`src/rtl/dff_pkg.sv`:
```
// rtl/dff_pkg.sv - shared limits and occupancy-width helper for dff_pipe
package dff_pkg;

  localparam int WIDTH_MIN = 1;
  localparam int WIDTH_MAX = 64;
  localparam int DEPTH_MIN = 1;
  localparam int DEPTH_MAX = 16;

  // Bits needed to count 0..depth valid stages inclusive.
  function automatic int occ_width(input int depth);
    return $clog2(depth + 1);
  endfunction

endpackage

```
`src/rtl/dff_stage.sv`:
```
// rtl/dff_stage.sv - one pipeline stage: data register plus valid flag
module dff_stage
  import dff_pkg::*;
#(
  parameter int WIDTH = 8
) (
  input  logic             clk,
  input  logic             resetn,
  input  logic             en,
  input  logic             flush,
  input  logic [WIDTH-1:0] d,
  input  logic             d_vld,
  output logic [WIDTH-1:0] q,
  output logic             q_vld
);

  logic [WIDTH-1:0] data_d, data_q;
  logic             vld_d, vld_q;

  // Flush only drops the valid flag; data keeps its last value.
  always_comb begin
    data_d = data_q;
    vld_d  = vld_q;
    if (flush) begin
      vld_d = 1'b0;
    end else if (en) begin
      data_d = d;
      vld_d  = d_vld;
    end
  end

  // Stage registers with synchronous active-low clear.
  always_ff @(posedge clk) begin
    if (!resetn) begin
      data_q <= '0;
      vld_q  <= 1'b0;
    end else begin
      data_q <= data_d;
      vld_q  <= vld_d;
    end
  end

  assign q     = data_q;
  assign q_vld = vld_q;

endmodule

```
`src/rtl/dff_pipe.sv`:
```
// rtl/dff_pipe.sv - enabled register pipeline with occupancy count; DFF_PIPE_NQ_EN adds registered nQ
module dff_pipe
  import dff_pkg::*;
#(
  parameter int WIDTH = 8,
  parameter int DEPTH = 4
) (
  input  logic                          C,
  input  logic                          nR,
  input  logic [WIDTH-1:0]              D,
  input  logic                          D_VLD,
  input  logic                          EN,
  input  logic                          FLUSH,
  output logic [WIDTH-1:0]              Q,
  output logic                          Q_VLD,
`ifdef DFF_PIPE_NQ_EN
  output logic [WIDTH-1:0]              nQ,
`endif
  output logic [occ_width(DEPTH)-1:0]   OCC,
  output logic                          FULL,
  output logic                          EMPTY
);

  localparam int                OCC_W    = occ_width(DEPTH);
  localparam logic [OCC_W-1:0]  OCC_FULL = OCC_W'(DEPTH);

  logic [WIDTH-1:0] stage_in  [DEPTH];
  logic [WIDTH-1:0] stage_q   [DEPTH];
  logic [DEPTH-1:0] stage_vin;
  logic [DEPTH-1:0] stage_vld;

  for (genvar i = 0; i < DEPTH; i++) begin : g_stage
    if (i == 0) begin : g_head
      assign stage_in[i]  = D;
      assign stage_vin[i] = D_VLD;
    end else begin : g_link
      assign stage_in[i]  = stage_q[i-1];
      assign stage_vin[i] = stage_vld[i-1];
    end

    dff_stage #(
      .WIDTH (WIDTH)
    ) u_stage (
      .clk    (C),
      .resetn (nR),
      .en     (EN),
      .flush  (FLUSH),
      .d      (stage_in[i]),
      .d_vld  (stage_vin[i]),
      .q      (stage_q[i]),
      .q_vld  (stage_vld[i])
    );
  end

  assign Q     = stage_q[DEPTH-1];
  assign Q_VLD = stage_vld[DEPTH-1];

  logic [OCC_W-1:0] occ_d, occ_q;

  // Occupancy tracks valid bits: one enters with D_VLD, one leaves with the pre-edge Q_VLD.
  always_comb begin
    occ_d = occ_q;
    if (FLUSH) begin
      occ_d = '0;
    end else if (EN) begin
      occ_d = occ_q + OCC_W'(D_VLD) - OCC_W'(Q_VLD);
    end
  end

  // Occupancy register.
  always_ff @(posedge C) begin
    if (!nR) begin
      occ_q <= '0;
    end else begin
      occ_q <= occ_d;
    end
  end

  assign OCC   = occ_q;
  assign FULL  = (occ_q == OCC_FULL);
  assign EMPTY = (occ_q == '0);

`ifdef DFF_PIPE_NQ_EN
  logic [WIDTH-1:0] nq_d, nq_q;

  // Inverted copy of the last stage, loaded from the same input so it is a true register.
  always_comb begin
    nq_d = nq_q;
    if (!FLUSH && EN) begin
      nq_d = ~stage_in[DEPTH-1];
    end
  end

  // Inverted last-stage register; resets to all ones to mirror Q=0.
  always_ff @(posedge C) begin
    if (!nR) begin
      nq_q <= '1;
    end else begin
      nq_q <= nq_d;
    end
  end

  assign nQ = nq_q;
`endif

endmodule

```
`config.mk`:
```
export PLATFORM = asap7
export DESIGN_NAME = dff_pipe
export DESIGN_NICKNAME = d
export VERILOG_FILES = /design/src/rtl/dff_pkg.sv /design/src/rtl/dff_stage.sv /design/src/rtl/dff_pipe.sv
export SDC_FILE = /design/constraint.sdc
export NUM_CORES = 1
export LEC_CHECK = 0
export CAP_MARGIN = 20
export CORE_ASPECT_RATIO = 1.5
export CORE_UTILIZATION = 30
export CORNER = BC
export DETAILED_ROUTE_END_ITERATION = 6
export DONT_BUFFER_PORTS = 1
export GPL_ROUTABILITY_DRIVEN = 1
export MAX_ROUTING_LAYER = M5
export SLEW_MARGIN = 25
export SYNTH_ARGS = -nofsm -noshare
export SYNTH_HDL_FRONTEND = slang
export SYNTH_SLANG_ARGS = --single-unit
```
`constraint.sdc`:
```
# times in ps, capacitances in fF
create_clock -name C -period 150 [get_ports C]
set_input_delay 15 -clock C [delete_from_list [all_inputs] [get_ports C]]
set_output_delay 15 -clock C [all_outputs]
set_load 1 [all_outputs]
```
==> results of run 1 <==
placed cells by master (no fill, tap or decap), drive strengths merged:
master and n:
INV 41, DFFHQN 39, OA211 37, AO21 33
BUF 32, AND2 7, NAND2 5, AND3 4
NOR2 2, OA21 2, OAI21 1, XNOR2 1
AO22 1, AOI21 1
cells by family (layout without fill, tap and decap cells):
logic type | after synthesis | count (layout) | synth area share (%)
compound gates | 75 | 75 | 32.31
buf+inv | 53 | 73 | 13.16
flops | 39 | 39 | 47.10
simple gates | 18 | 18 | 6.763
xor+xnor | 1 | 1 | 0.6643
final cells by class:
cell class,instances,area (µm²)
fill,395,50.88
inverter,39,1.764
timing repair buffer,26,2.056
multi-input combinational,94,9.594
clock buffer,6,0.5832
sequential,39,11.37
clock inverter,2,0.1458
tap,80,2.333
critical path: stages (launching register included):
cell and delay (ps):
DFFHQNx1 49, BUFx3 21, INVx4 5, AND2x2 16
OA211x2 22, AO21x2 18, BUFx2 13
final timing paths:
| check | startpoint | endpoint | cells past startpoint |
|---|---|---|---|
| min | EN | g_stage[3].u_stage.q[4] | 2 |
| max | OCC[0] | OCC[1] | 6 |
| max reg2reg | OCC[0] | OCC[1] | 6 |
| min reg2reg | g_stage[2].u_stage.q[4] | g_stage[3].u_stage.q[4] | 2 |
through the flow:
stage	worst slack (ps)	util [%]	cell area (µm²)	std cells
detailed placement	16.96	32.31	25.44	255
global route	1.710	35.37	27.85	286
finish	4.636	35.37	27.85	286
CTS	4.776	35.37	27.85	286
global placement	18.25	32.31	25.44	255
floorplan	12.93	-	24.14	186
layer usage:
layer | share of wire, % | wire [µm]
M4 | 4.2 | 17
M6 | 0 | 0
M3 | 49 | 201
M5 | 6.6 | 27
M2 | 40 | 162
M7 | 0 | 0
power by group:
| group | total [mW] | switching, mW | leakage (nW) | internal, mW |
|---|---|---|---|---|
| Clock | 0.231 | 0.136 | 0.522 | 0.0956 |
| Sequential | 0.425 | 0.00729 | 6.34 | 0.418 |
| Combinational | 0.113 | 0.0491 | 9.27 | 0.0640 |
| Total | 0.770 | 0.192 | 16.1 | 0.577 |
sequential cells by signal, indices dropped and copies added (netlist names):
name,flops
g_stage.u_stage.q_vld,4
OCC,3
g_stage.u_stage.q,32
==> qor.csv, run 1 <==
metric;value;unit
Worst Hold Class;input pin to register;
die area;121.1;µm²
# diodes;0;
Clock transition at path regs;17;ps
P_leak;16.13;nW
post-route antenna net violation count;0;
status;finished, final reports clean;
Setup Fix Bufs, Post-CTS;0;
maximum number of pins on one net before global-route repair;36;
Root Buffer;BUFx4;
busiest grt layer;M2;
Num CTS Buffers;5;
Synth Warn #;1;
# nets final;218;
Synth top area share;47.10;%
share of post-route cells with drive strength above 1;41.26;%
Worst VDD drop;6.067;mV
Hold Buf Count CTS;23;
PostCTS Resize Cnt;0;
Synth Instances;186;
TritonRoute pass-1 iters;3;
chip height;12.99;µm
grt M2 use;8.647;%
top cells by area, synth;DFFHQNx1, OA211x2, AO21x1;
CP Capture Type;register;
core area;78.73;µm²
Main synth FF type;DFFHQNx1;
Tcrit/Tclk final;96.91;%
Max Root-Sink Buffers;2;
Clk Latency, worst-skew pair;42;ps
fin. max-slew vios;0;
Die X;9.324;µm
vias post-DR;1556;
GRT M3 Usage;8.504;%
Sinks on Clock Net;39;
HPWL after DPL;235.5;µm
Initial Utilization;30.67;%
cell accounting for the most synthesized area;DFFHQNx1;
Max-slew headroom;78.04;%
Final min period;145.4;ps
# H-tree levels;2;
PD cells;27640;mW/mm²
syn avg cell area;0.1298;µm²
Async SR Flop Fraction;0;%
most common cell in the netlist;DFFHQNx1;
Critical Path RT;190;ps
first-pass GRT wire length;653;µm
grt total ovfl;0;
Max-Cap Viols;0;
GPL Wtd Cong;0.5066;
RSZ-0062 raised after global routing;false;
# IOs;27;
Final setup viols;0;
Worst EP arrival;185;ps
Hold Slack;2.477;ps
Final Skew;1.963;ps
Syn-to-layout area delta;15.34;%
syn_nets;199;
total chip power;0.7697;mW
R2R Setup Slk;5;ps
Final Hold Viols;0;
routed vias/inst;5.441;
sequential-to-total area share from yosys stat;47.10;%
critical path class;register to register;
DRC viols;0;
GRT M4 Usage;1.483;%
CP max FO;4;
total wire length;409;µm
actual slew at the worst max-slew pin;70.28;ps
fmax;6.879;GHz
CTS tree;built;
number of global-route vias before repair;1529;
CP startpoint kind;register;
GRT Util Overall;5.732;%
Setup TNS;0;ps
port bufs;0;
routed len/inst;1.430;µm
most frequent cells after synthesis;DFFHQNx1, INVx1, OA211x2;
Yosys cell types;21;
number of DRC markers in iteration 0;42;
Syn Std Cell Area;24.14;µm²
Seq cells post-synth;39;
Rows;40;
Power figures use the tool's default switching activity.
==> run 2: changes to the inputs <==
--- a/config.mk
+++ b/config.mk
@@ -5,6 +5,7 @@
 export SDC_FILE = /design/constraint.sdc
 export NUM_CORES = 1
 export LEC_CHECK = 0
+export ABC_AREA = 1
 export CAP_MARGIN = 20
 export CORE_ASPECT_RATIO = 1.5
 export CORE_UTILIZATION = 30
==> constraint.sdc (replaced) <==
# times in ps, capacitances in fF
create_clock -name C -period 170 [get_ports C]
set_input_delay 17 -clock C [delete_from_list [all_inputs] [get_ports C]]
set_output_delay 17 -clock C [all_outputs]
set_load 1 [all_outputs]
==> run 2 against run 1 <==
  * Sequential share of layout area down 0.21 points
  * Total power down 7.6%
  * Final cell count unchanged
  * Wire length down 15%
  * Flip-flop and latch count unchanged
  * Critical path depth unchanged
  * Global-route usage down 0.47 points
  * Worst hold slack better by 0.21 ps
  * Sequential power down 9.6%
  * Fmax up 0.66%
  * Register-to-register slack better by 21 ps
==> qor.csv, run 2 <==
metric;value;unit
Setup TNS;0;ps
chip height;12.93;µm
GRT Util Overall;5.262;%
routed len/inst;1.217;µm
Sinks on Clock Net;39;
post-route antenna net violation count;0;
syn_nets;196;
PostCTS Resize Cnt;0;
core area;78.15;µm²
top cells by area, synth;DFFHQNx1, OA211x2, NAND2x1;
Clk Latency, worst-skew pair;42;ps
total wire length;348;µm
PD cells;25400;mW/mm²
Synth Instances;183;
Critical Path RT;204;ps
Design Area, Final;27.99;µm²
fin. max-slew vios;0;
Async SR Flop Fraction;0;%
Syn Std Cell Area;23.88;µm²
CP max FO;4;
most frequent cells after synthesis;DFFHQNx1, INVx1, NAND2x1;
CP Capture Type;register;
HPWL after DPL;217.5;µm
# IOs;27;
Syn-to-layout area delta;17.22;%
Initial Utilization;30.56;%
vias post-DR;1415;
Fillers;418;
Die X;9.284;µm
Tcrit/Tclk final;84.95;%
actual slew at the worst max-slew pin;58.42;ps
maximum number of pins on one net before global-route repair;38;
CP startpoint kind;register;
Non-Filler Instances;286;
DRC viols;0;
CTS tree;built;
commonest non-fill, non-tap cells in the layout;DFFHQNx1, INVx1, NAND2x1;
# nets final;218;
Hold Slack;2.684;ps
Rows;40;
Final Hold Viols;0;
Worst VDD drop;5.068;mV
DP Cell Count;255;
# diodes;0;
r2r endpoint;OCC[2];
Setup crit end;OCC[2];
R2R Setup Slk;26;ps
P_leak;16.17;nW
TritonRoute pass-1 iters;3;
routed vias/inst;4.948;
cell area after placement;25.43;µm²
Max-Cap Viols;0;
R2R Path Start;g_stage[3].u_stage.q_vld;
Main synth FF type;DFFHQNx1;
Clock transition at path regs;16;ps
share of post-route cells with drive strength above 1;38.83;%
grt total ovfl;0;
Synth top area share;47.62;%
Max Root-Sink Buffers;2;
Worst EP arrival;178;ps
GPL Wtd Cong;0.4879;
port bufs;0;
die area;120.0;µm²
# H-tree levels;2;
Yosys cell types;16;
number of global-route vias before repair;1412;
Worst Hold Class;input pin to register;
worst-case reg-to-reg path depth;6;
Worst Setup SP;g_stage[3].u_stage.q_vld;
number of DRC markers in iteration 0;38;
status;finished, final reports clean;
Root Buffer;BUFx4;
Seq cells post-synth;39;
total chip power;0.7111;mW
Final setup viols;0;
cell accounting for the most synthesized area;DFFHQNx1;
critical path class;register to register;
sequential-to-total area share from yosys stat;47.62;%
first-pass GRT wire length;616;µm
Final min period;144.4;ps
fmax;6.925;GHz
Min-Delay Path Depth;4;
Num CTS Buffers;5;
max FFs per register;32;
Synth Warn #;1;
syn avg cell area;0.1305;µm²
Final Skew;2.072;ps
Max-slew headroom;81.74;%
RSZ-0062 raised after global routing;false;
## run 2: routing by layer
metal  vias up  routed length [µm]  track usage, %
M1         622                   -               -
M2         723                 150           8.384
M7           -                   0               -
M4          26                  14           1.491
M3          44                 157           7.467
M5           0                  26           2.581
M6           0                   0               -
## run 2: worst min-delay path by stage
stage                from      to  slack [ps]
CTS                 D_VLD  OCC[2]           2
finish              FLUSH  OCC[2]           3
global placement    D_VLD  OCC[0]          24
detailed placement  D_VLD  OCC[0]          24
global route        D_VLD  OCC[2]           3
floorplan           D_VLD  OCC[0]          21
## run 2: kinds of logic (layout without fill, tap and decap cells)
kind of cell | count (synthesis) | after routing | synth area share, %
xor+xnor | 2 | 2 | 1.343
buf+inv | 51 | 74 | 11.90
simple gates | 48 | 48 | 18.44
flops | 39 | 39 | 47.62
compound gates | 43 | 43 | 20.70
## run 2: timing repair
item | CTS | global route
hold endpoints to repair | 39 | 0
hold buffers | 23 | 0
endpoints found under the setup margin | 0 | 0
setup buffers | 0 | 0
## run 2: power breakdown
part	internal, mW	switching (mW)
Combinational	0.0477	0.0421
Sequential	0.370	0.0148
Clock	0.125	0.112
Total	0.542	0.169
## run 2: layout make-up
cell class | instances | area [µm²] | share of cell area, %
well taps | 80 | 2.333 | 8.333
multi-input cells | 93 | 9.667 | 34.53
clock buffers | 8 | 0.8894 | 3.177
flip-flops and latches | 39 | 11.37 | 40.63
inverters | 41 | 1.823 | 6.510
repair buffers | 25 | 1.910 | 6.823
## run 2: critical path, stage by stage, from the launching register on
cell and delay (ps):
DFFHQNx1 49, INVx2 14, NAND2x1 13, XOR2x2 27, NAND2x1 8, AND2x2 17
NOR2x1 7
## run 2: per-stage QoR
step / worst slack (ps) / utilization (%)
3_3_place_gp: 23.30 / 32.54
5_1_grt: 19.09 / 35.82
4_1_cts: 24.80 / 35.82
6_report: 25.59 / 35.82
3_5_place_dp: 21.29 / 32.54
2_1_floorplan: 25.98 / -
==> run 3: changes to the inputs <==
--- a/config.mk
+++ b/config.mk
@@ -5,7 +5,7 @@
 export SDC_FILE = /design/constraint.sdc
 export NUM_CORES = 1
 export LEC_CHECK = 0
-export ABC_AREA = 1
+export ABC_AREA = 0
 export CAP_MARGIN = 20
 export CORE_ASPECT_RATIO = 1.5
 export CORE_UTILIZATION = 30
==> constraint.sdc (replaced) <==
# times in ps, capacitances in fF
create_clock -name C -period 130 [get_ports C]
set_input_delay 13 -clock C [delete_from_list [all_inputs] [get_ports C]]
set_output_delay 13 -clock C [all_outputs]
set_load 1 [all_outputs]
==> run 3 against run 2 <==
  * The run now ends with negative setup slack unresolved
  * Sequential share of layout area is 1.6 points lower
  * Clock-buffer cell count stayed put
  * Die area is 0.90% higher
  * Critical path depth decreased by 4
  * Highest routed layer unchanged
==> qor.csv, run 3 (same netlist as run 1, synthesis figures left out) <==
metric;value;unit
status;complete, but fails checks;
violated checks;negative setup slack;
chip height;12.99;µm
grt total ovfl;0;
# diodes;0;
share of post-route cells with drive strength above 1;44.19;%
worst path cell trace;BUFx3 > AND3x1;
P_leak;17.71;nW
CP max FO;3;
die area;121.1;µm²
routed len/inst;1.468;µm
number of DRC markers in iteration 0;45;
Sinks on Clock Net;39;
final core utilization;37.02;%
GPL Wtd Cong;0.4964;
Rows;40;
Hold Startpoint;EN;
Initial Utilization;30.67;%
vias post-DR;1593;
Root Buffer;BUFx4;
Worst EP arrival;124;ps
port bufs;0;
Tcrit/Tclk final;105.6;%
Die X;9.324;µm
DRC viols;0;
R2R Path Start;OCC[0];
Worst Hold Class;input pin to register;
Num CTS Buffers;5;
actual slew at the worst max-slew pin;68.91;ps
Final Hold Viols;0;
fin. max-slew vios;0;
Final Skew;1.889;ps
Worst Setup SP;OCC[1];
critical path class;register to output pin;
TritonRoute pass-1 iters;2;
Hold Slack;2.102;ps
first-pass GRT wire length;694;µm
CTS tree;built;
# nets final;227;
CP Capture Type;output pin;
Clock transition at path regs;17;ps
# H-tree levels;2;
Max-slew headroom;78.47;%
PD cells;35700;mW/mm²
Fillers;400;
post-route antenna net violation count;0;
CP startpoint kind;register;
Max Root-Sink Buffers;2;
commonest non-fill, non-tap cells in the layout;DFFHQNx1, INVx1, OA211x2;
core area;78.73;µm²
most common cell after layout, fill and taps aside;DFFHQNx1;
maximum number of pins on one net before global-route repair;35;
total wire length;433;µm
number of global-route vias before repair;1547;
total chip power;1.041;mW
CP max stage delay;45;ps
Clk Latency, worst-skew pair;42;ps
cell area after placement;25.66;µm²
Syn-to-layout area delta;20.71;%
fmax;7.284;GHz
worst setup margin;-7.284;ps
Critical Path RT;117;ps
max FFs per register;32;
Design Area, Final;29.15;µm²
Max-Cap Viols;0;
Final min period;137.3;ps
CP top delay family;flip-flops;
# IOs;27;
GRT Util Overall;6.029;%
routed vias/inst;5.400;
Worst VDD drop;6.916;mV
CP max stage cell;DFFHQNx1;
Buf/Inv on CP;1;
RSZ-0062 raised after global routing;true;
HPWL after DPL;252.2;µm
Final setup viols;3;
## run 3: power by group
part           switching, mW  internal, mW  leakage (nW)
registers            0.00833         0.482          6.38
logic                 0.0621        0.0779          10.2
clock network          0.154         0.256          1.11
total                  0.225         0.816          17.7
## run 3: worst register-to-register path: stages, from the launching register on
cell and delay [ps]:
DFFHQNx2 49, BUFx3 19, NOR2x1 7, AO22x2 17, AND3x1 18, OA21x2 15
## run 3: cell type report
type                       count  area [µm²]  share of cell area [%]
clock buffer                   8       1.254                   4.302
inverter                      39       1.764                   6.053
multi-input combinational     94       9.652                   33.12
sequential                    39       11.39                   39.07
tap                           80       2.333                   8.004
timing repair buffer          35       2.756                   9.455
## run 3: what timing repair did
item,CTS,global route
hold buffers,23,2
setup endpoints to repair,3,5
setup buffers,3,1
pin swaps,2,0
gates resized for setup,0,1
gates cloned,0,0
endpoints found under the hold margin,39,2
## run 3: per-layer routing
layer | routed length, µm | global-route usage, % | vias to the layer above
M6 | 0 | - | 0
M5 | 28 | 2.703 | 0
M3 | 219 | 9.411 | 44
M2 | 161 | 8.897 | 850
M4 | 23 | 1.651 | 22
M1 | - | - | 677
M7 | 0 | - | -
## run 3: metrics by stage
stage	setup TNS (ps)	setup slack [ps]	instances
detailed placement	-3.305	-3.305	258
global route	-26.56	-10.92	295
finish	-14.44	-7.284	295
global placement	-2.629	-2.629	258
CTS	-14.48	-8.334	292
floorplan	-2.241	-2.241	186
## run 3: final timing paths
check	to	slack [ps]	cells past startpoint
hold / removal	OCC[0]	2	3
setup reg to reg	OCC[2]	-2	5
hold reg to reg	g_stage[1].u_stage.q[0]	50	2
setup / recovery	EMPTY	-7	2
